**src/rtl/crc4fsk_pkg.sv**
```systemverilog
// Shared constants and state type for the CRC-8 / 4FSK transmit path.
package crc4fsk_pkg;
  localparam logic [7:0] CRC_POLY    = 8'h07;
  localparam int         CW_W        = 16;
  localparam int         SYM_W       = 2;
  localparam int         SYMS_PER_CW = 8;

  typedef enum logic {IDLE, SEND} tx_state_t;
endpackage

```
**src/rtl/crc8_encoder_strict_add.sv**
```systemverilog
// Combinational CRC-8 encoder (poly 0x07, init 0), codeword = {data, crc}; zero latency.
module crc8_encoder_strict_add
  import crc4fsk_pkg::*;
#(
  parameter int K = 8
) (
  input  logic [K-1:0]   data,
  output logic [K+7:0]   codeword
);

  logic [7:0] w_crc;

  // Bit-serial MSB-first division, unrolled; the shift register is the remainder.
  always_comb begin
    w_crc = '0;
    for (int i = K - 1; i >= 0; i--) begin
      if (w_crc[7] ^ data[i]) w_crc = {w_crc[6:0], 1'b0} ^ CRC_POLY;
      else                    w_crc = {w_crc[6:0], 1'b0};
    end
    codeword = {data, w_crc};
  end

endmodule

```
**src/rtl/crc8_fsk_tx_ctrl.sv**
```systemverilog
// Encodes one byte into a 16-bit CRC-8 codeword and plays it out as eight 2-bit symbols.
// First symbol the cycle after accept; in_ready only in IDLE or the final symbol clock.
module crc8_fsk_tx_ctrl
  import crc4fsk_pkg::*;
#(
  parameter int SYM_CYCLES = 4,
  parameter int K          = 8
) (
  input  logic             clk,
  input  logic             rst,
  input  logic             in_valid,
  input  logic [K-1:0]     in_data,
  output logic             in_ready,
  output logic             sym_valid,
  output logic [SYM_W-1:0] sym,
  output logic             sym_first,
  output logic             tx_done,
  output logic             busy
);

  localparam int                CYC_W    = (SYM_CYCLES > 1) ? $clog2(SYM_CYCLES) : 1;
  localparam logic [CYC_W-1:0]  CYC_LAST = CYC_W'(SYM_CYCLES - 1);
  localparam logic [2:0]        IDX_LAST = 3'(SYMS_PER_CW - 1);

  tx_state_t        r_state, w_next;
  logic [CW_W-1:0]  r_cw;
  logic [CW_W-1:0]  w_cw;
  logic [2:0]       r_sym_idx;
  logic [CYC_W-1:0] r_cyc;
  logic             w_last;
  logic             w_accept;
  logic [SYM_W-1:0] w_syms [SYMS_PER_CW];

  crc8_encoder_strict_add #(.K(K)) u_enc (
    .data     (in_data),
    .codeword (w_cw)
  );

  // Symbol 0 is the MSB pair of the codeword.
  for (genvar g = 0; g < SYMS_PER_CW; g++) begin : g_sym
    assign w_syms[g] = r_cw[CW_W-1-SYM_W*g -: SYM_W];
  end

  assign w_last = (r_sym_idx == IDX_LAST) && (r_cyc == CYC_LAST);

  always_ff @(posedge clk) begin
    if (rst) r_state <= IDLE;
    else     r_state <= w_next;
  end

  always_ff @(posedge clk) begin
    if (rst) begin
      r_cw      <= '0;
      r_sym_idx <= '0;
      r_cyc     <= '0;
    end else if (w_accept) begin
      r_cw      <= w_cw;
      r_sym_idx <= '0;
      r_cyc     <= '0;
    end else if (r_state == SEND) begin
      if (r_cyc == CYC_LAST) begin
        r_cyc     <= '0;
        r_sym_idx <= r_sym_idx + 3'd1;
      end else begin
        r_cyc     <= r_cyc + CYC_W'(1);
      end
    end
  end

  always_comb begin
    w_next    = r_state;
    in_ready  = 1'b0;
    sym_valid = 1'b0;
    sym       = '0;
    sym_first = 1'b0;
    tx_done   = 1'b0;
    busy      = 1'b0;
    case (r_state)
      IDLE: begin
        in_ready = 1'b1;
        if (in_valid) w_next = SEND;
      end
      SEND: begin
        sym_valid = 1'b1;
        busy      = 1'b1;
        sym       = w_syms[r_sym_idx];
        sym_first = (r_sym_idx == 3'd0) && (r_cyc == '0);
        tx_done   = w_last;
        // Accepting on the final clock chains the next codeword with no gap.
        in_ready  = w_last;
        if (w_last && !in_valid) w_next = IDLE;
      end
      default: w_next = IDLE;
    endcase
    w_accept = in_valid && in_ready;
  end

endmodule
```
**config.mk**
```make
export PLATFORM = ihp-sg13g2
export DESIGN_NAME = crc8_fsk_tx_ctrl
export DESIGN_NICKNAME = d
export VERILOG_FILES = /design/src/rtl/crc4fsk_pkg.sv /design/src/rtl/crc8_encoder_strict_add.sv /design/src/rtl/crc8_fsk_tx_ctrl.sv
export SDC_FILE = /design/constraint.sdc
export NUM_CORES = 1
export LEC_CHECK = 0
export BUFFER_PORTS_ARGS = -buffer_cell sg13g2_buf_4
export CORE_MARGIN = 20
export CORE_UTILIZATION = 62
export DETAILED_ROUTE_END_ITERATION = 8
export GPL_TIMING_DRIVEN = 0
export PLACE_DENSITY = 0.86
export REMOVE_ABC_BUFFERS = 1
export SLEW_MARGIN = 40
export SYNTH_ARGS = -nofsm -noshare
export SYNTH_HDL_FRONTEND = slang
export SYNTH_SLANG_ARGS = --single-unit
```
**constraint.sdc**
```tcl
create_clock -name clk -period 2.9 [get_ports clk]
set_input_delay 0.435 -clock clk [delete_from_list [all_inputs] [get_ports clk]]
set_output_delay 0.435 -clock clk [all_outputs]
set_load 0.01 [all_outputs]
```
== Word-level counts from Yosys, hierarchy flattened ==
Index checks and enable logic that the tools add are counted.

* Add/sub/neg operators: 2
* Order comparisons: 1
* Equal/unequal tests: 2
* Mux-type cells: 20
* Bitwise operators: 16
* Reductions and logical operators: 9

{| class="wikitable"
|+ Operator list
! cell !! count
|-
| $mux W3 || 8
|-
| $not A3 Y3 || 7
|-
| $mux W2 || 4
|-
| $bmux W2 S3 || 1
|-
| $mux W1 || 5
|-
| $xor A1 B1 Y1 const A || 5
|-
| $ge A4 B4 Y1 const B || 1
|-
| $logic_and A1 B1 Y1 || 4
|-
| $not A3 Y4 || 1
|-
| $pmux W1 S2 || 2
|-
| $add A3 B1 Y3 const B || 1
|-
| $eq A3 B3 Y1 const B || 1
|-
| $logic_not A3 Y1 || 1
|-
| $add A2 B1 Y2 const B || 1
|-
| $eq A2 B2 Y1 const B || 1
|-
| $logic_not A2 Y1 || 1
|-
| $reduce_and A2 Y1 || 1
|-
| $reduce_or A2 Y1 || 1
|-
| $xor A1 B1 Y1 || 2
|-
| $logic_not A1 Y1 || 1
|-
| $not A1 Y1 || 1
|}

* Register bits: 22
* Bits of input ports: 11
* Output and inout bits: 7
* Word-level logic and storage cells: 54

== Longest topological paths before layout ==
Gate-level depths: netlist of run 1.

* Word-level depth: 15
* Depth in mapped cells: 7
* Depth with buffers taken out: 4

== Hierarchy ==
Synthesis of run 1 repeated with hierarchy kept, for this count alone.

* Cells, all modules: 139
* Area, all modules: 2,476.6 um^2

{| class="wikitable"
|+ By module, submodules not included
! module !! instances !! cells each !! area each (um^2) !! sequential area each (um^2)
|-
| crc8_fsk_tx_ctrl || 1 || 118 || 2,229.8 || 1,077.8
|-
| crc8_encoder_strict_add || 1 || 21 || 246.8 || 0.0
|}

== Least setup slack after synthesis of run 1 ==
No wires, ideal clock.

* Path type: input-to-reg
* Start: in in_valid
* End: reg r_cw[3]
* Library setup time: 0.121 ns
* Arrival: 0.959 ns
* Data required time: 2.779 ns
* Path slack: 1.820 ns
* Stages on the path: 5
* Path buffers: 1
* Cells stage by stage: and3_1 -> a21o_2 -> buf_8 -> mux2_1 -> nor2_2

* Longest elaborated chain between the ends: 1

{| class="wikitable"
|+ Ends and longest elaborated chain
! what !! RTL line !! source
|-
| start: declaration || crc8_fsk_tx_ctrl.sv:11 || <nowiki>input logic in_valid,</nowiki>
|-
| $logic_and A1 B1 Y1 || crc8_fsk_tx_ctrl.sv:95 || <nowiki>w_accept = in_valid && in_ready;</nowiki>
|-
| end signal: assignment || crc8_fsk_tx_ctrl.sv:57 || <nowiki>r_cw <= w_cw;</nowiki>
|-
| end: declaration || crc8_fsk_tx_ctrl.sv:26 || <nowiki>logic [CW_W-1:0] r_cw;</nowiki>
|}

Every way passes these cells.
A chain may end at the register's enable or synchronous reset.

== Worst setup path in the final report of run 1 ==
* Start: reg r_sym_idx[0]
* End: out sym[1]

* Longest elaborated chain between the ends: 5

{| class="wikitable"
|+ Ends and longest elaborated chain
! what !! RTL line !! source
|-
| start: declaration || crc8_fsk_tx_ctrl.sv:28 || <nowiki>logic [2:0] r_sym_idx;</nowiki>
|-
| start signal: assignment || crc8_fsk_tx_ctrl.sv:63 || <nowiki>r_sym_idx <= r_sym_idx + 3'd1;</nowiki>
|-
| $not A3 Y4 (implied by the code) || crc8_fsk_tx_ctrl.sv:86 || <nowiki>sym = w_syms[r_sym_idx];</nowiki>
|-
| $bmux W2 S3 || crc8_fsk_tx_ctrl.sv:86 ||
|-
| $mux W2 (implied by the code) (2 in series) || crc8_fsk_tx_ctrl.sv:86 ||
|-
| $mux W2 || crc8_fsk_tx_ctrl.sv:78 || <nowiki>case (r_state)</nowiki>
|-
| end: declaration || crc8_fsk_tx_ctrl.sv:15 || <nowiki>output logic [SYM_W-1:0] sym,</nowiki>
|}

Every way passes these cells. The select of a mux whose other input is x is not followed.

==> flow_summary.yaml, run 1 <==
outcome:
  outcome: "finished clean"
grt:
  grt_max_degree: 9
  grt_pass1_wl_um: 6710
  groute.usage.overall_pct: 5.596
  grt_pass1_vias: 1084
  grt_overflow_total: 0
  antenna_found_initial: 0
power_and_ir_drop:
  power_leakage_nw: 61.36
  ir_drop_v: 0.003196
  power.density_nw_per_um2: 219.5
clocking:
  clock-root-buffer: "buf_2"
  cts_resized: 0
  clock_path_buffers: 2
  ctsHoldBuffers: 0
  insertion_delay_ns: 0.19
  tritoncts: "done"
  ctsHtreeMaxLevel: 2
  cts_buffers: 5
  clkSinkCount: 22
  cts.clk_slew.worst_paths_ns: 0.06
  cts_setup_buffers: 0
routing:
  wl_metal2_um: 1998
  routed_wl_um: 3991
  dr_wl_metal4_um: 225
  wire_per_inst_um: 21.69
  vias: 1029
  via_per_inst: 5.592
  drtIter0Drc: 105
  drt_first_pass_iters: 4
  route.metal3.wl_um: 1766
  drc: 0
  ant_nets: 0
final_layout:
  drive_gt1_share_pct: 21.20
  syn2layout_area_growth_pct: 13.69
  final_cell_mix: "nand2_1, dfrbpq_1, tiehi, buf_4, xnor2_1"
  design_area_um2: 2803
  fin_util_pct: 78.63
  fin_nets: 195
  layout_commonest_cell: "nand2_1"
  insertedDiodeCount: 0
critical_path:
  start_kind: "flop"
  critPathKind: "reg -> out"
  crit_arrival_ns: 1.19
  required_ns: 2.47
  worstPathMaxFanout: 8
  endpoint_kind: "output port"
floorplanning:
  rows: 15
  die_height_um: 103.1
  core_um2: 3565
  ios: 18
  tap_cells: 0
  die_w_um: 103.1
  start_util_pct: 69.16
  die-area_um2: 10620
timing:
  drv_fanout: 0
  fin_crit_sh_pct: 56.13
  setup_tns_ns: 0
  rsz0062_at_grt: "no"
  tightest_slew_ns: 0.2104
  hold_viol_final: 0
  fin_crit_ns: 1.628
  slew_violations: 0
  fin_skew_ns: 0.006986
  fmax_ghz: 0.6143
  max_slew_margin_pct: 91.61
  setup_viol: 0
  setup_ws_ns: 1.272
synthesis:
  syn_area_um2: 2466
  ys_ff_latch: 22
  synth_seq_area_share_pct: 43.71
  syn_inst: 135
  avgSynthCellArea_um2: 18.26
  synth_cell_type_count: 26
  yosysWarnings: 1
placed_design:
  post-place-ws_ns: 1.339
  dp_hpwl_um: 3301
  numPortBuffers: 17
  dpl_cell_area_um2: 2747
  place_congestion: 0.5288
run:
  maxCapViolCount: 0
hold_path:
  worstHoldPathType: "reg -> reg"
cell type report:
cell class	count	area (um^2)
Clock buffer	5	45.36
Clock inverter	2	10.89
Fill cell	163	762.0
Inverter	4	21.77
Multi-Input combinational cell	100	1154
Sequential cell	22	1078
Tie cell	22	159.7
Timing Repair Buffer	29	333.9
cells in the mapped netlist (all sizes together):
library cell / number / area, um^2
a21o: 1 / 14.52
a21oi: 20 / 219.5
and3: 2 / 25.40
buf: 8 / 205.0
dfrbpq: 22 / 1078
inv: 4 / 21.77
mux2: 1 / 18.14
mux4: 4 / 152.4
nand2: 34 / 268.5
nand2b: 1 / 9.072
nand3: 3 / 27.22
nand4: 2 / 21.77
nor2: 4 / 36.29
nor2b: 2 / 18.14
nor3: 6 / 61.69
nor4: 1 / 10.89
o21ai: 1 / 9.072
tiehi: 1 / 7.258
xnor2: 14 / 203.2
xor2: 4 / 58.06
path summary, 6_finish.rpt:
| kind | slack, ns | end | startpoint | depth (start not counted) |
|---|---|---|---|---|
| max | 1.27 | sym[1] | r_sym_idx[0]$_SDFFE_PP0P_ | 5 |
| min reg2reg | 0.31 | r_cw[11]$_SDFFE_PP0P_ | r_cw[11]$_SDFFE_PP0P_ | 2 |
| max reg2reg | 1.32 | r_cw[3]$_SDFFE_PP0P_ | r_sym_idx[0]$_SDFFE_PP0P_ | 7 |
| min | 0.31 | r_cw[11]$_SDFFE_PP0P_ | r_cw[11]$_SDFFE_PP0P_ | 2 |
sequential cells by signal (all words and copies together) (netlist names):
signal     count
r_state        1
r_sym_idx      3
r_cyc          2
r_cw          16
worst max-delay path, cell delays in order (launching register included):
cell and delay [ns]:
dfrbpq_1 0.27, buf_1 0.23, mux4_1 0.28, nand2_1 0.05, a21oi_1 0.08, buf_4 0.09
metrics by stage:
| step | power, mW | std cells | hold WS (ns) |
|---|---|---|---|
| 2_1_floorplan | 0.4890 | 148 | 0.2661 |
| 3_3_place_gp | 0.5161 | 165 | 0.2813 |
| 3_5_place_dp | 0.5228 | 177 | 0.2897 |
| 4_1_cts | 0.6188 | 184 | 0.3082 |
| 5_1_grt | 0.6365 | 184 | 0.3240 |
| 6_report | 0.6152 | 184 | 0.3059 |
cell families after synthesis:
group / Yosys count / synth area share [%]
xor gates and xnor gates: 18 / 10.60
muxes: 5 / 6.917
and+or+nand+nor: 55 / 19.43
buffers and inverters: 12 / 9.198
other: 1 / 0.2943
AOI/OAI and AO/OA: 22 / 9.860
DFF: 22 / 43.71
report_power, final:
| group | internal (mW) | switching (mW) | total (mW) |
|---|---|---|---|
| registers | 0.429 | 0.00768 | 0.436 |
| logic | 0.0371 | 0.0424 | 0.0795 |
| clock network | 0.0366 | 0.0629 | 0.0995 |
| total | 0.502 | 0.113 | 0.615 |
metal layers:
layer | vias to the layer above | part of all wire (%) | global-route usage [%]
Metal3 | 37 | 44 | 8.610
Metal4 | 0 | 5.6 | 0.3636
Metal5 | - | 0 | 0
Metal1 | 548 | - | -
Metal2 | 444 | 50 | 14.18
No activity file was read; power rests on OpenSTA's default activity.
==> run 2, diff against run 1 <==
CORE_UTILIZATION = 52   (was 62)
PLACE_DENSITY = 0.77   (was 0.86)
clock period = 1.4 ns   (was 2.9 ns; I/O delays follow)
==> flow_summary.yaml, run 2 (synthesis gave the netlist of run 1 again) <==
outcome:
  outcome: "finished clean"
floorplanning:
  start_util_pct: 55.90
  core_um2: 4411
  ios: 18
  die_w_um: 108.9
  rows: 17
  die-area_um2: 11850
  tap_cells: 0
  die_height_um: 108.9
hold_path:
  worstHoldPathType: "in -> reg"
critical_path:
  cpPeakStageDelay_ns: 0.26
  slowest_stage: "dfrbpq_1"
  cp_common_cell: "buf_4"
  endpoint_kind: "output port"
  cp_top_family: "flip-flops"
  required_ns: 1.19
  cp_num_buf_inv: 2
  crit_arrival_ns: 1.08
  worstPathCellList: "buf_4 -> mux4_1 -> nand2_1 -> a21oi_1 -> buf_4"
  worstPathMaxFanout: 8
  critPathKind: "reg -> out"
  start_kind: "flop"
grt:
  groute.usage.overall_pct: 5.103
  use_metal4_pct: 0
  busiest_layer: "Metal2"
  grt_pass1_vias: 1067
  grt_max_degree: 9
  grt_overflow_total: 0
  antenna_found_initial: 0
  use_metal2_pct: 12.83
  grt_pass1_wl_um: 6602
  gr-usage-metal3_pct: 8.154
clocking:
  clock-root-buffer: "buf_2"
  clock_path_buffers: 2
  tritoncts: "done"
  cts_setup_buffers: 0
  insertion_delay_ns: 0.20
  cts.clk_slew.worst_paths_ns: 0.06
  cts_buffers: 5
  clkSinkCount: 22
  ctsHtreeMaxLevel: 2
run:
  maxCapViolCount: 0
timing:
  whs_ns: 0.1872
  fin_crit_sh_pct: 92.47
  slew_violations: 0
  drv_fanout: 0
  fin_crit_ns: 1.295
  fmax_ghz: 0.7725
  rsz0062_at_grt: "no"
  tightest_slew_ns: 0.2141
  setup_viol: 0
  hold_viol_final: 0
  max_slew_margin_pct: 91.46
  fin_skew_ns: 0.004372
placed_design:
  dp.cells: 177
  numPortBuffers: 17
  dp_hpwl_um: 3260
  place_congestion: 0.5515
routing:
  dr_wl_metal4_um: 25
  drc: 0
  vias: 994
  route.metal3.wl_um: 1874
  drtIter0Drc: 69
  wl_metal2_um: 2179
  via_per_inst: 5.432
  wire_per_inst_um: 22.29
  routed_wl_um: 4079
  drt_first_pass_iters: 4
  ant_nets: 0
final_layout:
  insertedDiodeCount: 0
  drive_gt1_share_pct: 22.95
  layout_commonest_cell: "nand2_1"
  largest-register: "r_cw"
  final_cell_mix: "nand2_1, dfrbpq_1, tiehi, buf_4, xnor2_1"
  syn2layout_area_growth_pct: 14.05
  largest_register_ffs: 16
  top_regs: "r_cw x16, r_sym_idx x3, r_cyc x2"
  instances_no_fill: 183
  fin_nets: 194
power_and_ir_drop:
  clkPwrFrac_pct: 16.7
  power_switching_mw: 0.2431
  power_frac_seq_pct: 70.4
  power_leakage_nw: 112.5
  p_int_mw: 1.040
  ir_drop_v: 0.007361
  sw_frac_of_total_pct: 18.94
  power.density_nw_per_um2: 456.4
  combPwrFrac_pct: 12.9
==> run 2: cell types whose count changed in the layout (fill, tap and decap cells not counted) <==
cell   delta
buf_1     -4
buf_4     +2
buf_2     +1
==> run 2: power by group through the flow <==
| stage | clock (mW) | sequential [mW] | combinational (mW) |
|---|---|---|---|
| finish | 0.215 | 0.903 | 0.166 |
| global route | 0.245 | 0.903 | 0.183 |
| CTS | 0.227 | 0.902 | 0.166 |
| detailed placement | 0 | 0.919 | 0.164 |
| global placement | 0 | 0.920 | 0.151 |
| floorplan | 0 | 0.916 | 0.0964 |
==> run 2: area by class of cell <==
class	instances	area, um^2
fill	233	1598
multi-input combinational	100	1154
sequential	22	1078
timing repair buffer	28	342.9
tie	22	159.7
clock buffer	5	45.36
inverter	4	21.77
clock inverter	2	10.89
==> run 2: worst reg2reg max path, stage by stage, from the launching register on <==
cell and delay (ns):
dfrbpq_1 0.26, buf_4 0.17, and3_1 0.14, a21o_2 0.18
buf_4 0.16, mux2_1 0.18, nor2_2 0.04
==> run 2: per-stage QoR <==
step | utilization, % | cell area, um^2 | setup WS, ns | TNS [ns] | power (mW)
finish | 63.76 | 2812 | 0.1055 | 0 | 1.284
global route | 63.76 | 2812 | 0.001460 | 0 | 1.331
CTS | 63.64 | 2807 | 0.05586 | 0 | 1.294
detailed placement | 62.28 | 2747 | -0.1775 | -0.9221 | 1.084
global placement | 60.30 | 2660 | 0.1729 | 0 | 1.072
floorplan | - | 2413 | 0.3245 | 0 | 1.013
==> run 2: worst paths after layout <==
| path | from | to | slack (ns) | cells past startpoint |
|---|---|---|---|---|
| hold / removal | in_data[0] | r_cw[8]$_SDFFE_PP0P_ | 0.19 | 3 |
| setup / recovery | r_sym_idx[0]$_SDFFE_PP0P_ | sym[1] | 0.11 | 5 |
| hold reg to reg | r_cw[10]$_SDFFE_PP0P_ | r_cw[10]$_SDFFE_PP0P_ | 0.31 | 2 |
| setup reg to reg | r_sym_idx[0]$_SDFFE_PP0P_ | r_cw[3]$_SDFFE_PP0P_ | 0.16 | 6 |
==> run 2: metal layers <==
| layer | vias to the layer above | share of wire [%] |
|---|---|---|
| Metal1 | 544 | - |
| Metal2 | 442 | 53 |
| Metal3 | 8 | 46 |
| Metal4 | 0 | 0.61 |
| Metal5 | - | 0 |
==> run 2: repair_timing <==
action,CTS,global route
resized for setup,4,1
hold buffers,0,0
setup endpoints to repair,14,1
pin swaps,0,0
